## src/rtl/muldiv_unit_pkg.sv

```systemverilog
`default_nettype none
// +----------------------------------------------------------------------+
// | muldiv_unit_pkg : ALU control codes and mul/div FSM state encoding   |
// | Revision: 1.0                                                        |
// +----------------------------------------------------------------------+
package muldiv_unit_pkg;

    localparam logic [3:0] ALU_AND  = 4'b0000;
    localparam logic [3:0] ALU_OR   = 4'b0001;
    localparam logic [3:0] ALU_ADD  = 4'b0010;
    localparam logic [3:0] ALU_MFHI = 4'b0011;
    localparam logic [3:0] ALU_MFLO = 4'b0100;
    localparam logic [3:0] ALU_SUB  = 4'b0101;
    localparam logic [3:0] ALU_SLT  = 4'b0110;
    localparam logic [3:0] ALU_ADDI = 4'b0111;
    localparam logic [3:0] ALU_MULT = 4'b1000;
    localparam logic [3:0] ALU_DIV  = 4'b1001;
    localparam logic [3:0] ALU_NOR  = 4'b1010;
    localparam logic [3:0] ALU_JUMP = 4'b1011;

    typedef enum logic [1:0] {
        ST_IDLE = 2'b00,
        ST_CALC = 2'b01,
        ST_FIX  = 2'b10
    } muldiv_state_t;

    function automatic logic is_muldiv_op(input logic [3:0] op);
        return (op == ALU_MULT) || (op == ALU_DIV);
    endfunction

endpackage
`default_nettype wire

```

## src/rtl/muldiv_unit_datapath.sv

```systemverilog
`default_nettype none
// +----------------------------------------------------------------------+
// | muldiv_datapath : iterative shift-add / restoring-divide datapath    |
// | Revision: 1.0                                                        |
// +----------------------------------------------------------------------+
module muldiv_datapath #(
    parameter int WIDTH = 32
) (
    input  logic             clk,
    input  logic             rst_n,
    input  logic             start,
    input  logic             step,
    input  logic             is_div,
    input  logic             op_signed,
    input  logic             mode_signed,
    input  logic [WIDTH-1:0] src_a,
    input  logic [WIDTH-1:0] src_b,
    output logic [WIDTH-1:0] res_hi,
    output logic [WIDTH-1:0] res_lo
);

    // mult: acc = {partial product, remaining multiplier bits}
    // div : acc = {partial remainder, dividend bits / quotient bits}
    logic [2*WIDTH-1:0] r_acc;
    logic [WIDTH-1:0]   r_opnd;
    logic               r_div;
    logic               r_sign_a;
    logic               r_sign_b;
    logic               r_div0;

    logic               w_neg_a;
    logic               w_neg_b;
    logic [WIDTH-1:0]   w_abs_a;
    logic [WIDTH-1:0]   w_abs_b;
    logic [WIDTH-1:0]   w_addend;
    logic [WIDTH:0]     w_sum;
    logic [WIDTH:0]     w_shift;
    logic [WIDTH:0]     w_trial;
    logic [2*WIDTH-1:0] w_prod;
    logic [WIDTH-1:0]   w_quo;
    logic [WIDTH-1:0]   w_rem;
    logic               w_neg_q;
    logic               w_neg_r;

    assign w_neg_a = op_signed & src_a[WIDTH-1];
    assign w_neg_b = op_signed & src_b[WIDTH-1];
    assign w_abs_a = w_neg_a ? -src_a : src_a;
    assign w_abs_b = w_neg_b ? -src_b : src_b;

    assign w_addend = r_acc[0] ? r_opnd : {WIDTH{1'b0}};
    assign w_sum    = {1'b0, r_acc[2*WIDTH-1:WIDTH]} + {1'b0, w_addend};

    // Guard bit in w_shift/w_trial: a borrow out means the trial subtract failed.
    assign w_shift  = r_acc[2*WIDTH-1:WIDTH-1];
    assign w_trial  = w_shift - {1'b0, r_opnd};

    always_ff @(posedge clk or negedge rst_n) begin
        if (!rst_n) begin
            r_acc    <= '0;
            r_opnd   <= '0;
            r_div    <= 1'b0;
            r_sign_a <= 1'b0;
            r_sign_b <= 1'b0;
            r_div0   <= 1'b0;
        end else if (start) begin
            r_div    <= is_div;
            r_sign_a <= w_neg_a;
            r_sign_b <= w_neg_b;
            r_div0   <= (src_b == {WIDTH{1'b0}});
            if (is_div) begin
                r_acc  <= {{WIDTH{1'b0}}, w_abs_a};
                r_opnd <= w_abs_b;
            end else begin
                r_acc  <= {{WIDTH{1'b0}}, w_abs_b};
                r_opnd <= w_abs_a;
            end
        end else if (step) begin
            if (r_div) begin
                if (w_trial[WIDTH])
                    r_acc <= {w_shift[WIDTH-1:0], r_acc[WIDTH-2:0], 1'b0};
                else
                    r_acc <= {w_trial[WIDTH-1:0], r_acc[WIDTH-2:0], 1'b1};
            end else begin
                r_acc <= {w_sum, r_acc[WIDTH-1:1]};
            end
        end
    end

    assign w_neg_q = mode_signed & (r_sign_a ^ r_sign_b);
    assign w_neg_r = mode_signed & r_sign_a;
    assign w_prod  = w_neg_q ? -r_acc : r_acc;
    assign w_quo   = r_acc[WIDTH-1:0];
    assign w_rem   = r_acc[2*WIDTH-1:WIDTH];

    // A zero divisor yields quotient all ones and remainder |a|; the remainder
    // sign fix restores the original dividend, only LO needs forcing.
    always_comb begin
        res_hi = w_prod[2*WIDTH-1:WIDTH];
        res_lo = w_prod[WIDTH-1:0];
        if (r_div) begin
            res_hi = w_neg_r ? -w_rem : w_rem;
            if (r_div0)
                res_lo = {WIDTH{1'b1}};
            else
                res_lo = w_neg_q ? -w_quo : w_quo;
        end
    end

endmodule
`default_nettype wire

```

## src/rtl/muldiv_unit.sv

```systemverilog
`default_nettype none
// +----------------------------------------------------------------------+
// | muldiv_unit : multi-cycle MULT/DIV unit owning HI/LO, with interlock |
// | Revision: 1.0                                                        |
// +----------------------------------------------------------------------+
module muldiv_unit #(
    parameter int WIDTH          = 32,
    parameter bit SIGNED_DEFAULT = 1'b1
) (
    input  logic             clk,
    input  logic             rst_n,
    input  logic [3:0]       op,
    input  logic             op_valid,
    input  logic             op_signed,
    input  logic [WIDTH-1:0] src_a,
    input  logic [WIDTH-1:0] src_b,
    input  logic             flush,
    output logic             busy,
    output logic             done,
    output logic             stall,
    output logic [WIDTH-1:0] rd_data,
    output logic [WIDTH-1:0] hi,
    output logic [WIDTH-1:0] lo
);

    import muldiv_unit_pkg::*;

    localparam int                  c_cnt_w    = $clog2(WIDTH);
    localparam logic [c_cnt_w-1:0]  c_cnt_init = c_cnt_w'(WIDTH - 1);
    localparam logic [c_cnt_w-1:0]  c_cnt_one  = {{(c_cnt_w-1){1'b0}}, 1'b1};

    muldiv_state_t        r_state;
    logic                 r_busy;
    logic                 r_done;
    logic                 r_signed;
    logic [c_cnt_w-1:0]   r_cnt;
    logic [WIDTH-1:0]     r_hi;
    logic [WIDTH-1:0]     r_lo;

    logic [WIDTH-1:0]     w_res_hi;
    logic [WIDTH-1:0]     w_res_lo;
    logic                 w_is_muldiv;
    logic                 w_is_mfx;
    logic                 w_accept;
    logic                 w_step;

    assign w_is_muldiv = is_muldiv_op(op);
    assign w_is_mfx    = (op == ALU_MFHI) || (op == ALU_MFLO);
    assign w_accept    = (r_state == ST_IDLE) && op_valid && w_is_muldiv && !flush;
    assign w_step      = (r_state == ST_CALC) && !flush;

    muldiv_datapath #(
        .WIDTH(WIDTH)
    ) u_datapath (
        .clk        (clk),
        .rst_n      (rst_n),
        .start      (w_accept),
        .step       (w_step),
        .is_div     (op == ALU_DIV),
        .op_signed  (op_signed),
        .mode_signed(r_signed),
        .src_a      (src_a),
        .src_b      (src_b),
        .res_hi     (w_res_hi),
        .res_lo     (w_res_lo)
    );

    always_ff @(posedge clk or negedge rst_n) begin
        if (!rst_n) begin
            r_state  <= ST_IDLE;
            r_busy   <= 1'b0;
            r_done   <= 1'b0;
            r_signed <= SIGNED_DEFAULT;
            r_cnt    <= '0;
            r_hi     <= '0;
            r_lo     <= '0;
        end else begin
            r_done <= 1'b0;
            case (r_state)
                ST_IDLE: begin
                    if (w_accept) begin
                        r_state  <= ST_CALC;
                        r_busy   <= 1'b1;
                        r_signed <= op_signed;
                        r_cnt    <= c_cnt_init;
                    end
                end
                ST_CALC: begin
                    if (flush) begin
                        r_state <= ST_IDLE;
                        r_busy  <= 1'b0;
                        r_cnt   <= '0;
                    end else if (r_cnt == '0) begin
                        r_state <= ST_FIX;
                    end else begin
                        r_cnt <= r_cnt - c_cnt_one;
                    end
                end
                ST_FIX: begin
                    r_state <= ST_IDLE;
                    r_busy  <= 1'b0;
                    if (!flush) begin
                        r_hi   <= w_res_hi;
                        r_lo   <= w_res_lo;
                        r_done <= 1'b1;
                    end
                end
                default: begin
                    r_state <= ST_IDLE;
                    r_busy  <= 1'b0;
                end
            endcase
        end
    end

    assign busy  = r_busy;
    assign done  = r_done;
    assign hi    = r_hi;
    assign lo    = r_lo;
    assign stall = r_busy && op_valid && (w_is_muldiv || w_is_mfx);

    always_comb begin
        rd_data = '0;
        if (op == ALU_MFHI)
            rd_data = r_hi;
        else if (op == ALU_MFLO)
            rd_data = r_lo;
    end

endmodule
`default_nettype wire

```

## config.mk

```make
export PLATFORM = asap7
export DESIGN_NAME = muldiv_unit
export DESIGN_NICKNAME = d
export VERILOG_FILES = /design/src/rtl/muldiv_unit_pkg.sv /design/src/rtl/muldiv_unit_datapath.sv /design/src/rtl/muldiv_unit.sv
export SDC_FILE = /design/constraint.sdc
export NUM_CORES = 1
export LEC_CHECK = 0
export BUFFER_PORTS_ARGS = -buffer_cell BUFx2_ASAP7_75t_R
export CORE_AREA = 2 2 26.2 26.4
export CORNER = TC
export CTS_CLUSTER_SIZE = 24
export DETAILED_ROUTE_END_ITERATION = 7
export DIE_AREA = 0 0 28.2 28.4
export PLACE_DENSITY = 0.65
export SETUP_SLACK_MARGIN = 2.0
export SKIP_LAST_GASP = 1
export SLEW_MARGIN = 20
export SYNTH_ARGS = -nofsm -noshare
export SYNTH_HDL_FRONTEND = slang
export SYNTH_SLANG_ARGS = --single-unit
```

## constraint.sdc

```tcl
# times in ps, capacitances in fF
create_clock -name clk -period 700 [get_ports clk]
set_clock_uncertainty 15 [all_clocks]
set_input_delay 105 -clock clk [delete_from_list [all_inputs] [get_ports clk]]
set_output_delay 105 -clock clk [all_outputs]
set_load 2 [all_outputs]
```

## asap7_excerpts/config.mk

```make
# Some lines of asap7/config.mk
# A value set with ?= is a default, which the design's own settings replace.
export DONT_USE_CELLS          = *x1p*_ASAP7* *xp*_ASAP7*
export DONT_USE_CELLS          += SDF* ICG*
export IO_PLACER_H             ?= M4
export IO_PLACER_V             ?= M5
export PLACE_DENSITY ?= 0.60
export MIN_ROUTING_LAYER       ?= M2
export MIN_CLK_ROUTING_LAYER   ?= M4
export MAX_ROUTING_LAYER       ?= M7
```

## asap7_excerpts/tech.lef

```lef
# Some lines of asap7/lef/asap7_tech_1x_201209.lef
LAYER M1
  TYPE ROUTING ;
  DIRECTION VERTICAL ;
  PITCH 0.036 ;
  WIDTH 0.018 ;
END M1
LAYER M2
  TYPE ROUTING ;
  DIRECTION HORIZONTAL ;
  WIDTH 0.018 ;
  PITCH 0.045 0.036 ;
END M2
LAYER M3
  TYPE ROUTING ;
  DIRECTION VERTICAL ;
  PITCH 0.036 ;
  WIDTH 0.018 ;
END M3
LAYER M4
  TYPE ROUTING ;
  DIRECTION HORIZONTAL ;
  PITCH 0.048 ;
  WIDTH 0.024 ;
END M4
LAYER M5
  TYPE ROUTING ;
  DIRECTION VERTICAL ;
  PITCH 0.048 ;
  WIDTH 0.024 ;
END M5
LAYER M6
  TYPE ROUTING ;
  DIRECTION HORIZONTAL ;
  PITCH 0.064 ;
  WIDTH 0.032 ;
END M6
LAYER M7
  TYPE ROUTING ;
  DIRECTION VERTICAL ;
  PITCH 0.064 ;
  WIDTH 0.032 ;
  TYPE ROUTING ;
  DIRECTION VERTICAL ;
END M7
# Some lines of asap7/lef/asap7sc7p5t_28_R_1x_220121a.lef
SITE asap7sc7p5t
  CLASS CORE ;
  SIZE 0.054 BY 0.270 ;
END asap7sc7p5t
```

## asap7_excerpts/setRC.tcl

```tcl
# Some lines of asap7/setRC.tcl
# Resistance in kohm and capacitance in fF, per um of wire. Final timing uses extracted values instead.
set_layer_rc -layer M2 -resistance 4.62311E-02 -capacitance 1.84542E-01
set_layer_rc -layer M3 -resistance 3.63251E-02 -capacitance 1.53955E-01
set_layer_rc -layer M4 -resistance 2.03083E-02 -capacitance 1.89434E-01
set_layer_rc -layer M5 -resistance 1.93005E-02 -capacitance 1.71593E-01
set_layer_rc -layer M6 -resistance 1.18619E-02 -capacitance 1.76146E-01
set_layer_rc -layer M7 -resistance 1.25311E-02 -capacitance 1.47030E-01
set_wire_rc -signal -resistance 3.23151E-02 -capacitance 1.73323E-01
set_wire_rc -clock -resistance 5.13971E-02 -capacitance 1.44549E-01
```

## asap7_excerpts/cells.lib

```liberty
/* Excerpt of the cell library that the flow read, with its values unchanged. Cells: for some kinds
   of gate, the type with the most total area after synthesis of run 1. It also covers part of the
   worst setup path after synthesis of run 1. Some of that path's arcs have their delay table, with
   only the index points near the path's slews and loads. Where several tables fit an arc's edges,
   the slowest sets its delay; tables that set no delay on this path are left out. All files have
   the units and conditions of the first. Other cells, attributes and tables are omitted. */
/* asap7/lib/NLDM/asap7sc7p5t_AO_RVT_TT_nldm_211120.lib.gz */
library (asap7sc7p5t_AO_RVT_TT_nldm_211120) {
  delay_model : table_lookup;
  capacitive_load_unit (1,ff);
  leakage_power_unit : "1pW";
  time_unit : "1ps";
  voltage_unit : "1V";
  nom_temperature : 25;
  nom_voltage : 0.7;
  operating_conditions (PVT_0P7V_25C) {
    process : 1;
    temperature : 25;
    voltage : 0.7;
  }
  lu_table_template (delay_template_7x7_x1) {
    variable_1 : input_net_transition;
    variable_2 : total_output_net_capacitance;
  }
  cell (AO21x1_ASAP7_75t_R) {
    area : 0.08748;
    leakage_power () {
      value : 121.333;
    }
    pin (Y) {
      direction : output;
      function : "(A1 * A2) + (B)";
    }
    pin (A1) {
      direction : input;
      capacitance : 0.556025;
    }
    pin (A2) {
      direction : input;
      capacitance : 0.57002;
    }
    pin (B) {
      direction : input;
      capacitance : 0.570737;
    }
  }
  cell (AO32x1_ASAP7_75t_R) {
    area : 0.11664;
    pin (Y) {
      direction : output;
      function : "(A1 * A2 * A3) + (B1 * B2)";
      timing () {
        related_pin : "A3";
        timing_sense : positive_unate;
        timing_type : combinational;
        when : "(A1 * A2 * B1 * !B2)";
        cell_rise (delay_template_7x7_x1) {
          index_1 ("5, 10, 20");
          index_2 ("0.72, 1.44");
          values ( \
            "23.019, 26.7841", \
            "24.0355, 27.7982", \
            "25.7983, 29.5538" \
          );
        }
      }
    }
    pin (A1) {
      direction : input;
      capacitance : 0.502399;
    }
    pin (A2) {
      direction : input;
      capacitance : 0.416872;
    }
    pin (A3) {
      direction : input;
      capacitance : 0.465327;
    }
    pin (B1) {
      direction : input;
      capacitance : 0.443051;
    }
    pin (B2) {
      direction : input;
      capacitance : 0.401133;
    }
  }
}
/* asap7/lib/NLDM/asap7sc7p5t_INVBUF_RVT_TT_nldm_220122.lib.gz */
library (asap7sc7p5t_INVBUF_RVT_TT_nldm_211120) {
  lu_table_template (delay_template_7x7_x1) {
    variable_1 : input_net_transition;
    variable_2 : total_output_net_capacitance;
  }
  cell (BUFx2_ASAP7_75t_R) {
    area : 0.0729;
    pin (Y) {
      direction : output;
      function : "A";
      timing () {
        related_pin : "A";
        timing_sense : positive_unate;
        timing_type : combinational;
        cell_fall (delay_template_7x7_x1) {
          index_1 ("5, 10, 20, 40, 80");
          index_2 ("1.44, 2.88, 5.76, 11.52, 23.04");
          values ( \
            "18.469, 21.5177, 26.7805, 36.4587, 55.2937", \
            "20.1543, 23.2247, 28.4881, 38.1668, 57.0363", \
            "23.8343, 26.8191, 32.0155, 41.7962, 60.6564", \
            "30.2713, 33.4216, 38.7057, 48.4234, 67.1997", \
            "39.1506, 42.5447, 48.1008, 57.9234, 76.8625" \
          );
        }
      }
    }
    pin (A) {
      direction : input;
      capacitance : 0.534279;
    }
  }
  cell (INVx1_ASAP7_75t_R) {
    area : 0.04374;
    pin (Y) {
      direction : output;
      function : "!A";
      timing () {
        related_pin : "A";
        timing_sense : negative_unate;
        timing_type : combinational;
        cell_fall (delay_template_7x7_x1) {
          index_1 ("40, 80, 160");
          index_2 ("0.72, 1.44, 2.88");
          values ( \
            "13.269, 17.8226, 24.5832", \
            "17.3575, 23.7179, 33.1966", \
            "22.5185, 31.2389, 44.3655" \
          );
        }
      }
    }
    pin (A) {
      direction : input;
      capacitance : 0.619928;
    }
  }
}
/* asap7/lib/NLDM/asap7sc7p5t_OA_RVT_TT_nldm_211120.lib.gz */
library (asap7sc7p5t_OA_RVT_TT_nldm_211120) {
  lu_table_template (delay_template_7x7_x1) {
    variable_1 : input_net_transition;
    variable_2 : total_output_net_capacitance;
  }
  cell (OA211x2_ASAP7_75t_R) {
    area : 0.11664;
    pin (Y) {
      direction : output;
      function : "(A1 * B * C) + (A2 * B * C)";
      timing () {
        related_pin : "B";
        timing_sense : positive_unate;
        timing_type : combinational;
        when : "(A1 * A2 * C)";
        cell_fall (delay_template_7x7_x1) {
          index_1 ("5, 10");
          index_2 ("1.44, 2.88, 5.76");
          values ( \
            "35.09, 39.0991, 45.5272", \
            "36.8354, 40.8781, 47.2683" \
          );
        }
      }
    }
    pin (A1) {
      direction : input;
      capacitance : 0.488092;
    }
    pin (A2) {
      direction : input;
      capacitance : 0.516908;
    }
    pin (B) {
      direction : input;
      capacitance : 0.393812;
    }
    pin (C) {
      direction : input;
      capacitance : 0.404454;
    }
  }
}
/* asap7/lib/NLDM/asap7sc7p5t_SEQ_RVT_TT_nldm_220123.lib */
library (asap7sc7p5t_SEQ_RVT_TT_nldm_220123) {
  lu_table_template (delay_template_7x7) {
    variable_1 : input_net_transition;
    variable_2 : total_output_net_capacitance;
  }
  cell (DFFASRHQNx1_ASAP7_75t_R) {
    area : 0.37908;
    leakage_power () {
      value : 288.555;
    }
    pin (QN) {
      direction : output;
      function : "IQN";
      timing () {
        related_pin : "CLK";
        timing_sense : non_unate;
        timing_type : rising_edge;
        cell_fall (delay_template_7x7) {
          index_1 ("5, 10");
          index_2 ("0.72, 1.44");
          values ( \
            "52.3163, 58.133", \
            "54.0278, 59.8579" \
          );
        }
      }
    }
    pin (CLK) {
      direction : input;
      capacitance : 0.462899;
    }
    pin (D) {
      direction : input;
      capacitance : 0.561679;
    }
    pin (RESETN) {
      direction : input;
      capacitance : 0.73979;
    }
    pin (SETN) {
      direction : input;
      capacitance : 1.07945;
    }
    ff (IQN,IQNN) {
      clear : "!SETN";
      clocked_on : "CLK";
      next_state : "!D";
      preset : "!RESETN";
    }
  }
}
/* asap7/lib/NLDM/asap7sc7p5t_SIMPLE_RVT_TT_nldm_211120.lib.gz */
library (asap7sc7p5t_SIMPLE_RVT_TT_nldm_211120) {
  lu_table_template (delay_template_7x7_x1) {
    variable_1 : input_net_transition;
    variable_2 : total_output_net_capacitance;
  }
  cell (AND2x2_ASAP7_75t_R) {
    area : 0.08748;
    leakage_power () {
      value : 149.786;
    }
    pin (Y) {
      direction : output;
      function : "(A * B)";
    }
    pin (A) {
      direction : input;
      capacitance : 0.483326;
    }
    pin (B) {
      direction : input;
      capacitance : 0.526322;
    }
  }
  cell (FAx1_ASAP7_75t_R) {
    area : 0.20412;
    pin (CON) {
      direction : output;
      function : "(!A * !B) + (!A * !CI) + (!B * !CI)";
      timing () {
        related_pin : "B";
        timing_sense : negative_unate;
        timing_type : combinational;
        when : "(!A * CI)";
        cell_rise (delay_template_7x7_x1) {
          index_1 ("20, 40, 80");
          index_2 ("1.44, 2.88");
          values ( \
            "31.0582, 42.4856", \
            "37.3889, 48.8179", \
            "48.7859, 62.1696" \
          );
        }
      }
    }
    pin (SN) {
      direction : output;
      function : "(A * B * !CI) + (A * !B * CI) + (!A * B * CI) + (!A * !B * !CI)";
    }
    pin (A) {
      direction : input;
      capacitance : 1.82696;
    }
    pin (B) {
      direction : input;
      capacitance : 1.99671;
    }
    pin (CI) {
      direction : input;
      capacitance : 1.49446;
    }
  }
  cell (OR4x1_ASAP7_75t_R) {
    area : 0.10206;
    pin (Y) {
      direction : output;
      function : "(A) + (B) + (C) + (D)";
      timing () {
        related_pin : "D";
        timing_sense : positive_unate;
        timing_type : combinational;
        cell_fall (delay_template_7x7_x1) {
          index_1 ("20, 40");
          index_2 ("0.72, 1.44");
          values ( \
            "39.549, 43.6281", \
            "42.9612, 47.0284" \
          );
        }
      }
    }
    pin (A) {
      direction : input;
      capacitance : 0.596175;
    }
    pin (B) {
      direction : input;
      capacitance : 0.551855;
    }
    pin (C) {
      direction : input;
      capacitance : 0.547777;
    }
    pin (D) {
      direction : input;
      capacitance : 0.567232;
    }
  }
  cell (XNOR2x2_ASAP7_75t_R) {
    area : 0.16038;
    leakage_power () {
      value : 236.537;
    }
    pin (Y) {
      direction : output;
      function : "(A * B) + (!A * !B)";
    }
    pin (A) {
      direction : input;
      capacitance : 0.972655;
    }
    pin (B) {
      direction : input;
      capacitance : 0.940348;
    }
  }
}
```

### Cells and area after synthesis of run 1, for the excerpt's cell types

Instances and area:

| cell | count | total area (µm²) |
|---|---|---|
| DFFASRHQNx1 | 174 | 65.960 |
| XNOR2x2 | 247 | 39.614 |
| AO21x1 | 248 | 21.695 |
| AND2x2 | 216 | 18.896 |
| BUFx2 | 180 | 13.122 |
| INVx1 | 159 | 6.955 |
| OA211x2 | 46 | 5.365 |
| OR4x1 | 34 | 3.470 |
| AO32x1 | 21 | 2.449 |
| FAx1 | 2 | 0.408 |
| types not in the excerpt (33) | 943 | 106.099 |
| all cells | 2270 | 284.033 |

### Slew, load and delay along the worst setup path after synthesis of run 1

OpenSTA, ideal clock, no wires.

| launch | value |
|---|---|
| path type | register to register |
| launch clock arrival | 0.0 ps |

Arcs:

| cell | pins | transitions | input transition (ps) | load (fF) | arc delay (ps) |
|---|---|---|---|---|---|
| DFFASRHQNx1 | CLK to QN | rise to fall | 0.0 | 0.53 | 49.1 |
| BUFx2 | A to Y | fall to fall | 19.5 | 4.41 | 29.4 |
| BUFx2 | A to Y | fall to fall | 19.4 | 7.39 | 34.6 |
| BUFx2 | A to Y | fall to fall | 29.0 | 5.80 | 35.1 |
| BUFx2 | A to Y | fall to fall | 24.1 | 6.63 | 34.9 |
| BUFx2 | A to Y | fall to fall | 26.7 | 7.52 | 37.2 |
| BUFx2 | A to Y | fall to fall | 29.6 | 6.44 | 36.4 |
| OR3x1 | A to Y | fall to fall | 26.2 | 2.54 | 39.5 |
| FAx1 | B to CON | fall to rise | 24.2 | 1.56 | 33.3 |
| INVx1 | A to Y | rise to fall | 49.5 | 2.29 | 23.6 |
| OR4x1 | D to Y | fall to fall | 26.5 | 0.57 | 39.8 |
| OA21x2 | B to Y | fall to fall | 13.1 | 2.58 | 22.2 |
| AO31x2 | A3 to Y | fall to fall | 15.2 | 2.47 | 25.2 |
| AO211x2 | A1 to Y | fall to fall | 12.7 | 1.60 | 25.9 |
| OR3x1 | B to Y | fall to fall | 11.2 | 0.39 | 27.2 |
| OA211x2 | B to Y | fall to fall | 9.8 | 0.84 | 35.1 |
| XNOR2x2 | B to Y | fall to rise | 13.5 | 0.47 | 28.6 |
| AO32x1 | A3 to Y | rise to rise | 8.5 | 0.52 | 22.7 |
| OR2x2 | B to Y | rise to rise | 12.6 | 0.56 | 18.4 |

| at the end point | value |
|---|---|
| data arrival time | 598.0 ps |
| required time | 666.4 ps |
| path slack | 68.4 ps |

==> flow_summary.json, run 1 <==
{
  "dpl-instance-area_um2": 300.0,
  "yosys.area.top_type_share_pct": 23.22,
  "detail-route-antenna-nets": 0,
  "dr.first_iter.drc_count": 616,
  "drt-pass1-iter-count": 7,
  "finalSetupViolations": 0,
  "fin_crit_sh_pct": 86.10,
  "min_path_type": "primary input to async pin",
  "cts.htree.levels": 4,
  "path_clk_slew_ps": 17,
  "vias_per_cell": 8.710,
  "cp_slowest_stage_delay_ps": 102,
  "clock.fmax_ghz": 1.659,
  "dp_hpwl_mm": 6.414,
  "pin_count": 172,
  "fin_nets": 2573,
  "worstMarginPinSlew_ps": 202.7,
  "cts_num_sinks": 174,
  "crit_family": "compound AO/OA/AOI/OAI gates",
  "reg2reg_from": "u_datapath.r_opnd[0]$_DFFE_PN0P_",
  "yosys-top-cells-area": "DFFASRHQNx1, XNOR2x2, AO21x1",
  "grtUsageTotal_pct": 12.33,
  "fill_cells": 3143,
  "crit_type": "flip-flop to flip-flop",
  "wire_per_inst_um": 3.147,
  "min_period_ps": 602.7,
  "gp_congestion": 0.6265,
  "timing.rr.end": "u_datapath.r_acc[37]$_DFFE_PN0P_",
  "peakVddDrop_mv": 4.542,
  "core_um2": 580.0,
  "yosysSeqAreaShare_pct": 23.22,
  "start_kind": "flip-flop",
  "cp.depth": 12,
  "p_per_area_mw_per_mm2": 8869,
  "std_cell_rows": 89,
  "routed_wl_mm": 8.462,
  "crit_top_cell": "XNOR2x2",
  "syn_avg_cell_area_um2": 0.1251,
  "path_cells": "INVx1 -> AND2x2 -> FAx1 -> MAJx2 -> OA211x2 -> OA21x2 -> OR3x1 -> AO221x1 -> XNOR2x2 -> AND3x1 -> XNOR2x2 -> AO222x2",
  "syn_area_um2": 284.0,
  "ys_warn_count": 1,
  "die_h_um": 28.40,
  "route.detailed.drc": 0,
  "grt.overflow.total": 0,
  "startpoint": "u_datapath.r_opnd[0]$_DFFE_PN0P_",
  "hold_viol": 0,
  "outcome": "complete, no violations",
  "fin_area_um2": 310.5,
  "postSynthCellCount": 2270,
  "crit_buf_inv": 1,
  "critPathMaxFanout": 38,
  "grt_pass1_vias": 20089,
  "start_util_pct": 48.97,
  "setup_tns_ps": 0,
  "max-slew-margin-rel_pct": 36.65,
  "cp_slowest_cell": "XNOR2x2",
  "wl_m4_um": 999,
  "clockBufferDepth": 2,
  "m3_length_mm": 4.134,
  "fin_cells": 2689,
  "insertedDiodeCount": 0,
  "p_leak_nw": 256.3,
  "cts_tree": "done",
  "reg2regPathDepth": 12,
  "multiInputGateArea_um2": 197.9,
  "arrival_ps": 664,
  "r2r_setup_slack_ps": 97,
  "rsz0062_at_grt": "no",
  "maxSlewViolCount": 0,
  "seqCellArea_um2": 65.96,
  "grt_pass1_wl_mm": 12.25,
  "maxCapViolations": 0,
  "ys_seq_elements": 174,
  "synthToLayoutAreaGrowth_pct": 9.332,
  "clk_latency_ps": 89,
  "cp.required_ps": 761,
  "ys_types": 43,
  "die_w_um": 28.20,
  "cts_root_buf": "BUFx8",
  "placed_cells": 2651,
  "vias": 23421,
  "portBuffers": 171,
  "drt-m2-wl_mm": 3.042,
  "drive_above_1_share_pct": 43.33,
  "grt_max_degree": 95,
  "crit_end": "u_datapath.r_acc[37]$_DFFE_PN0P_",
  "critPathCaptureType": "flip-flop",
  "dieArea_um2": 800.9,
  "cts_inserted_buffers": 17,
  "yosys.area.top_type": "DFFASRHQNx1"
}
[cells in the final DEF (no fill, tap or decap), types with 6 or more instances in the layout]
cell,count
AO221x1,20
AND2x2,216
OAI22x1,36
OA222x2,10
OA21x2,146
OR5x1,9
BUFx3,34
OA211x2,46
AOI211x1,15
INVx1,158
OA22x2,10
AO32x1,21
XNOR2x2,247
TIEHIx1,174
DFFASRHQNx1,174
NOR2x1,65
NAND2x1,107
AO222x2,17
OAI21x1,36
BUFx16f,16
BUFx6f,8
OR4x1,34
MAJx2,25
AOI21x1,55
OR3x1,83
XOR2x2,19
OR2x2,72
AOI22x1,40
AO21x1,248
AND4x1,43
AND3x1,67
AO22x1,11
AO211x2,6
AND5x1,12
BUFx2,171
OA31x2,12
[cells by family after synthesis]
group / after synthesis / synth area share (%)
fa+ha+maj: 27 / 1.299
xor+xnor: 267 / 15.08
buf+inv: 340 / 7.099
compound gates: 743 / 30.30
flops: 174 / 23.22
simple gates: 718 / 22.98
other cells: 1 / 0.01540
[Yosys cell counts]
cell type    count
DFFASRHQNx1    174
OA33x2           4
TIEHIx1          1
OR2x2           72
AOI22x1         40
AO21x1         248
OA221x2          2
NOR3x1           5
OR4x1           34
OA211x2         46
AO221x1         20
AOI21x1         55
BUFx2          180
NAND2x1        107
XOR2x2          19
OA31x2          12
AO33x2           1
AO211x2          6
AO22x1          11
AND4x1          43
NOR2x1          65
OR5x1            9
INVx1          159
OA22x2          10
FAx1             2
AND2x2         216
OA21x2         146
XNOR2x2        247
AND3x1          67
OA222x2         10
OR3x1           83
AO32x1          21
AND5x1          12
OAI21x1         36
OAI22x1         36
MAJx2           25
XNOR2x1          1
AOI221x1         2
AO31x2           5
AO222x2         17
AOI211x1        15
BUFx3            1
NAND3x1          5
[metal layers]
metal  up-vias  GRT usage (%)
M1        8269              -
M2       13188          28.58
M3        1775          24.84
M4         187          3.098
M5           2          3.437
M6           0              0
M7           -              0
[cell type report]
type | instances | area share (%)
tie | 174 | 2.451
inverter | 159 | 2.244
sequential | 174 | 21.24
tap | 178 | 1.671
clock inverter | 15 | 1.291
clock buffer | 17 | 1.709
multi-input combinational | 1755 | 63.72
timing repair buffer | 217 | 5.676
[power by group]
part	switching, mW	leakage (nW)	internal (mW)
sequential	0.169	30.5	0.335
clock	0.171	11.6	0.184
combinational	0.902	214	0.994
[flip-flops by register name, summed over array words and instances, names as in the netlist]
register / flops
r_state: 2
u_datapath.r_acc: 64
u_datapath.r_opnd: 32
u_datapath.r_div0: 1
busy: 1
lo: 32
u_datapath.r_div: 1
hi: 32
r_signed: 1
u_datapath.r_sign_a: 1
done: 1
r_cnt: 5
u_datapath.r_sign_b: 1
[worst min-delay path by stage]
stage	from	endpoint	slack [ps]
after floorplan	u_datapath.r_div0$_DFFE_PN0P_	u_datapath.r_div0$_DFFE_PN0P_	39
after global placement	busy$_DFFE_PN0P_	busy$_DFFE_PN0P_	49
after detailed placement	lo[25]$_DFFE_PN0P_	lo[25]$_DFFE_PN0P_	49
after CTS	rst_n	r_cnt[0]$_DFFE_PN0P_	16
after global routing	rst_n	r_cnt[0]$_DFFE_PN0P_	13
final	rst_n	r_cnt[3]$_DFFE_PN0P_	21
[worst register-to-register path: cells and delay by family (launching register included)]
family	cells	stage delay, ps
buffers and inverters	1	28
and+or+nand+nor	3	126
AOI/OAI and AO/OA	4	148
adders and majority gates	2	68
xor gates and xnor gates	2	137
DFF	1	75
[stage by stage]
stage          hold slack [ps]  setup slack, ps  total power, mW  util (%)
2_1_floorplan            39.43            68.37            2.128         -
3_3_place_gp             48.95            111.1            2.362     51.71
3_5_place_dp             48.95            107.5            2.369     51.71
4_1_cts                  15.99            99.87            2.726     53.32
5_1_grt                  13.37            80.47            2.828     53.54
6_report                 20.77            97.29            2.754     53.54
[repair_timing]
action	CTS	global route
endpoints found under the setup margin	0	0
hold buffers	0	1
endpoints found under the hold margin	0	4
setup buffers	0	0
gates resized for setup	0	0
No activity file was read; power rests on OpenSTA's default activity.
==> run 2, diff against run 1 <==
Settings changed: CORE_AREA 2 2 26.2 26.4 to 2 2 24.9 25.1, DIE_AREA 0 0 28.2 28.4 to 0 0 26.9 27.1, PLACE_DENSITY 0.65 to 0.71.
==> run 2 against run 1 <==
  * Non-clock buffer count decreased by 6
  * Combinational power about the same
  * Power shrank 1.0%
  * Core utilization is 6.0 points higher
  * Flip-flop and latch count did not move
  * First-iteration DRC count decreased by 4.4%
  * Global-route usage increased by 0.80 points
  * Clock power down 3%
  * Count of clock-buffer cells in the layout is 2 higher
  * Final cell count down 0.60%
==> flow_summary.json, run 2 (same netlist as run 1, synthesis figures left out) <==
{
  "outcome": "complete, no violations",
  "die_h_um": 27.10,
  "maxCapViolations": 0,
  "worstMarginPinSlew_ps": 249.7,
  "cp_slowest_cell": "DFFASRHQNx1",
  "min_path_type": "primary input to async pin",
  "clock.fmax_ghz": 1.620,
  "final_common_cell": "AO21x1",
  "top_register": "u_datapath.r_acc",
  "vias": 23260,
  "portBuffers": 171,
  "cts_root_buf": "BUFx8",
  "synthToLayoutAreaGrowth_pct": 8.598,
  "core_um2": 518.1,
  "grt_max_degree": 83,
  "cp_slowest_stage_delay_ps": 109,
  "drive_above_1_share_pct": 43.19,
  "dp_hpwl_mm": 6.316,
  "crit_type": "flip-flop to flip-flop",
  "path_clk_slew_ps": 15,
  "finalPower_mw": 2.726,
  "wl_m4_mm": 1.112,
  "die_w_um": 26.90,
  "crit_top_cell": "XNOR2x2",
  "cts_hold_buf": 0,
  "wire_per_inst_um": 3.076,
  "cts_setup_buffers": 0,
  "clockBufferDepth": 2,
  "ctsResizeCount": 0,
  "route.detailed.drc": 0,
  "p_leak_nw": 252.7,
  "min_period_ps": 617.5,
  "pin_count": 172,
  "hold_viol": 0,
  "arrival_ps": 678,
  "start_kind": "flip-flop",
  "m3_length_mm": 4.052,
  "clk_latency_ps": 87,
  "path_cells": "INVx1 -> AO22x1 -> AO32x1 -> OA21x2 -> OR3x1 -> AO221x1 -> XNOR2x2 -> AND3x1 -> XNOR2x2 -> AO222x2",
  "grt_pass1_wl_mm": 12.00,
  "fin_nets": 2567,
  "layout_common_cells": "AO21x1, XNOR2x2, AND2x2",
  "finalSetupViolations": 0,
  "maxSlewViolCount": 0,
  "gp_congestion": 0.6355,
  "dr.first_iter.drc_count": 589,
  "insertedDiodeCount": 0,
  "dieArea_um2": 729.0,
  "std_cell_rows": 84,
  "cp.required_ps": 761,
  "rsz0062_at_grt": "no",
  "drt-m2-wl_mm": 2.870,
  "cts_num_sinks": 174,
  "peakVddDrop_mv": 3.141,
  "cts.htree.levels": 4,
  "start_util_pct": 54.83,
  "critPathMaxFanout": 38,
  "top_layer_used": "M5",
  "cts_tree": "done",
  "routed_wl_mm": 8.222,
  "detail-route-antenna-nets": 0,
  "setup_tns_ps": 0,
  "critPathCaptureType": "flip-flop",
  "grt.overflow.total": 0,
  "p_per_area_mw_per_mm2": 8838,
  "largest_register_ffs": 64,
  "vias_per_cell": 8.702,
  "fin_crit_sh_pct": 88.21,
  "drt-pass1-iter-count": 4,
  "cts_inserted_buffers": 17,
  "grt_pass1_vias": 19899,
  "max-slew-margin-rel_pct": 21.97,
  "grtUsageTotal_pct": 13.13
}
[run 2: cell types whose count changed in the layout (fill, tap and decap cells not counted), moves of 2 or more]
cell and change:
INVx11 -3, BUFx3 +2, BUFx6f -4, INVx4 +2, CKINVDCx11 -2
[run 2: layout make-up]
cell class / instances / area [um^2]
Tap cell: 168 / 4.899
Fill cell: 2786 / 209.6
Multi-Input combinational cell: 1755 / 197.9
Tie cell: 174 / 7.611
Clock inverter: 13 / 3.222
Timing Repair Buffer: 211 / 16.24
Sequential cell: 174 / 65.96
Clock buffer: 19 / 5.686
Inverter: 159 / 6.969
[run 2: per-stage QoR]
step	utilization [%]	setup WS, ps	std cells	cell area, um^2	hold slack [ps]
floorplan	-	68.37	2443	291.6	39.43
global placement	57.82	121.2	2641	299.5	41.48
detailed placement	57.82	111.7	2641	299.5	42.51
CTS	59.54	104.6	2673	308.5	16.66
global route	59.54	74.45	2673	308.5	9.703
finish	59.54	82.55	2673	308.5	5.869
[run 2: worst paths after layout]
path | cells past startpoint | startpoint | end | slack, ps
min in group clk | 3 | src_a[18] | u_datapath.r_opnd[18]$_DFFE_PN0P_ | 41
worst max register to register | 10 | u_datapath.r_acc[38]$_DFFE_PN0P_ | u_datapath.r_acc[37]$_DFFE_PN0P_ | 83
worst max-delay path | 10 | u_datapath.r_acc[38]$_DFFE_PN0P_ | u_datapath.r_acc[37]$_DFFE_PN0P_ | 83
worst min-delay path | 1 | rst_n | lo[10]$_DFFE_PN0P_ | 6
worst min register to register | 1 | u_datapath.r_div0$_DFFE_PN0P_ | u_datapath.r_div0$_DFFE_PN0P_ | 42
max in group asynchronous | 2 | rst_n | r_cnt[0]$_DFFE_PN0P_ | 482
[run 2: per-layer routing]
layer / vias to the layer above / track usage [%]
M5: 0 / 2.335
M6: 0 / 0
M3: 1947 / 26.86
M7: - / 0
M4: 166 / 4.135
M2: 12890 / 30.29
M1: 8257 / -
[run 2: report_power, final]
group	switching, mW	internal (mW)	total (mW)
clock network	0.155	0.188	0.343
logic	0.884	0.993	1.88
registers	0.172	0.335	0.507
total	1.21	1.52	2.73
[run 2: worst max-delay path: cells and delay by family, from the launching register on]
family                    cells  cell delay, ps
buffers and inverters         1              49
AOI/OAI and AO/OA             5             187
DFF                           1             109
xor gates and xnor gates      2             121
and+or+nand+nor               2              93
==> run 3, diff against run 2 <==
Settings changed: MAX_ROUTING_LAYER set to M5.
==> run 3 against run 2 <==
  * The run now ends with hold timing unresolved
  * First-iteration DRC count is 7.8% higher
  * Critical path depth stayed put
  * Largest cell class unchanged
  * Critical endpoint unchanged
  * Worst hold slack got worse by 8.1 ps
  * Non-clock buffer count unchanged
  * Core utilization shrank 0.059 points
  * Final area is essentially flat
  * Combinational power barely moved
==> flow_summary.json, run 3 (same netlist as run 1, synthesis figures left out) <==
{
  "whs_ps": -2.237,
  "grt.overflow.total": 0,
  "cts_num_sinks": 174,
  "drt-m2-wl_mm": 2.928,
  "cts_hold_buf": 0,
  "cts.htree.levels": 4,
  "fin_nets": 2567,
  "largest_register_ffs": 64,
  "insertedDiodeCount": 0,
  "drt-pass1-iter-count": 5,
  "p_leak_nw": 252.6,
  "cts_setup_buffers": 0,
  "clk_latency_ps": 88,
  "fin_crit_sh_pct": 87.59,
  "multiInputGateArea_um2": 197.9,
  "gr-usage-m3_pct": 26.04,
  "ctsResizeCount": 0,
  "p_per_area_mw_per_mm2": 8860,
  "critPathMaxFanout": 38,
  "wire_per_inst_um": 3.082,
  "die_w_um": 26.90,
  "grt_use_m4_pct": 4.156,
  "setup_tns_ps": 0,
  "final_common_cell": "AO21x1",
  "cp.required_ps": 759,
  "start_util_pct": 54.83,
  "m3_length_mm": 3.940,
  "violations": "hold timing",
  "start_kind": "flip-flop",
  "outcome": "finished, violations left",
  "pin_count": 172,
  "reg2reg_from": "u_datapath.r_acc[38]$_DFFE_PN0P_",
  "path_clk_slew_ps": 17,
  "top_usage_layer": "M2",
  "wl_m4_mm": 1.045,
  "crit_type": "flip-flop to flip-flop",
  "timing.rr.end": "u_datapath.r_acc[37]$_DFFE_PN0P_",
  "detail-route-antenna-nets": 0,
  "clock.fmax_ghz": 1.631,
  "worstMarginPinSlew_ps": 278.6,
  "cts_tree": "done",
  "layout_common_cells": "AO21x1, XNOR2x2, AND2x2",
  "std_cell_rows": 84,
  "core_um2": 518.1,
  "clockBufferDepth": 2,
  "hold_viol": 1,
  "portBuffers": 171,
  "min_path_type": "primary input to async pin",
  "top_register": "u_datapath.r_acc",
  "fill_cells": 2773,
  "die_h_um": 27.10,
  "synthToLayoutAreaGrowth_pct": 8.490,
  "peakVddDrop_mv": 3.513,
  "dp_hpwl_mm": 6.352,
  "arrival_ps": 672,
  "vias_per_cell": 8.755,
  "m2_usage_pct": 30.22,
  "grt_pass1_wl_mm": 12.03,
  "finalSetupViolations": 0,
  "routed_wl_mm": 8.239,
  "dieArea_um2": 729.0,
  "grt_max_degree": 83,
  "maxSlewViolCount": 0,
  "rsz0062_at_grt": "no",
  "vias": 23402,
  "gp_congestion": 0.7163,
  "reg2regPathDepth": 10,
  "grtUsageTotal_pct": 17.13,
  "min_period_ps": 613.1,
  "cts_root_buf": "BUFx8",
  "dr.first_iter.drc_count": 635,
  "drive_above_1_share_pct": 43.19,
  "max-slew-margin-rel_pct": 12.95,
  "route.detailed.drc": 0,
  "cts_inserted_buffers": 17,
  "critPathCaptureType": "flip-flop",
  "grt_pass1_vias": 20293,
  "seqCellArea_um2": 65.96,
  "maxCapViolations": 0,
  "r2r_setup_slack_ps": 87
}
## run 3: final cells by class
cell class	instances	share of cell area, %
inverter	159	2.262
sequential	174	21.41
clock buffer	18	1.779
timing repair buffer	211	5.252
tie	174	2.470
tap	168	1.590
multi-input combinational	1755	64.21
clock inverter	14	1.031
## run 3: layer usage
layer | vias up | part of all wire, %
M7 | - | 0
M6 | 0 | 0
M5 | 0 | 3.9
M4 | 219 | 13
M3 | 1953 | 48
M2 | 12974 | 36
M1 | 8256 | -
## run 3: through the flow
stage               setup WS, ps  utilization [%]  total power, mW  cells  instance area [um^2]
floorplan                  68.37                -            2.128   2443                 291.6
finish                     86.90            59.48            2.730   2673                 308.1
global placement           120.8            57.81            2.342   2641                 299.5
CTS                        112.5            59.48            2.702   2673                 308.1
global route               78.67            59.48            2.802   2673                 308.1
detailed placement         116.4            57.81            2.359   2641                 299.5
## run 3: worst max-delay path: stages (launching register included)
cell and delay, ps:
DFFASRHQNx1 110, INVx1 48, AO22x1 42, AO32x1 37, OA21x2 27, OR3x1 40, AO221x1 40, XNOR2x2 88
AND3x1 51, XNOR2x2 36, AO222x2 41
## run 3: how the worst max path moves through the flow
stage	from	to	cells after the start	slack [ps]
floorplan	u_datapath.r_acc[0]$_DFFE_PN0P_	u_datapath.r_acc[57]$_DFFE_PN0P_	18	68
global route	u_datapath.r_acc[38]$_DFFE_PN0P_	u_datapath.r_acc[37]$_DFFE_PN0P_	10	79
finish	u_datapath.r_acc[38]$_DFFE_PN0P_	u_datapath.r_acc[37]$_DFFE_PN0P_	10	87
global placement	src_a[0]	u_datapath.r_acc[28]$_DFFE_PN0P_	11	121
CTS	u_datapath.r_acc[38]$_DFFE_PN0P_	u_datapath.r_acc[37]$_DFFE_PN0P_	10	112
detailed placement	src_a[0]	u_datapath.r_acc[28]$_DFFE_PN0P_	11	116
## run 3: where the power goes
| part | internal [mW] | total [mW] | switching (mW) |
|---|---|---|---|
| logic | 0.993 | 1.88 | 0.886 |
| clock network | 0.184 | 0.344 | 0.160 |
| registers | 0.335 | 0.506 | 0.171 |
| total | 1.51 | 2.73 | 1.22 |
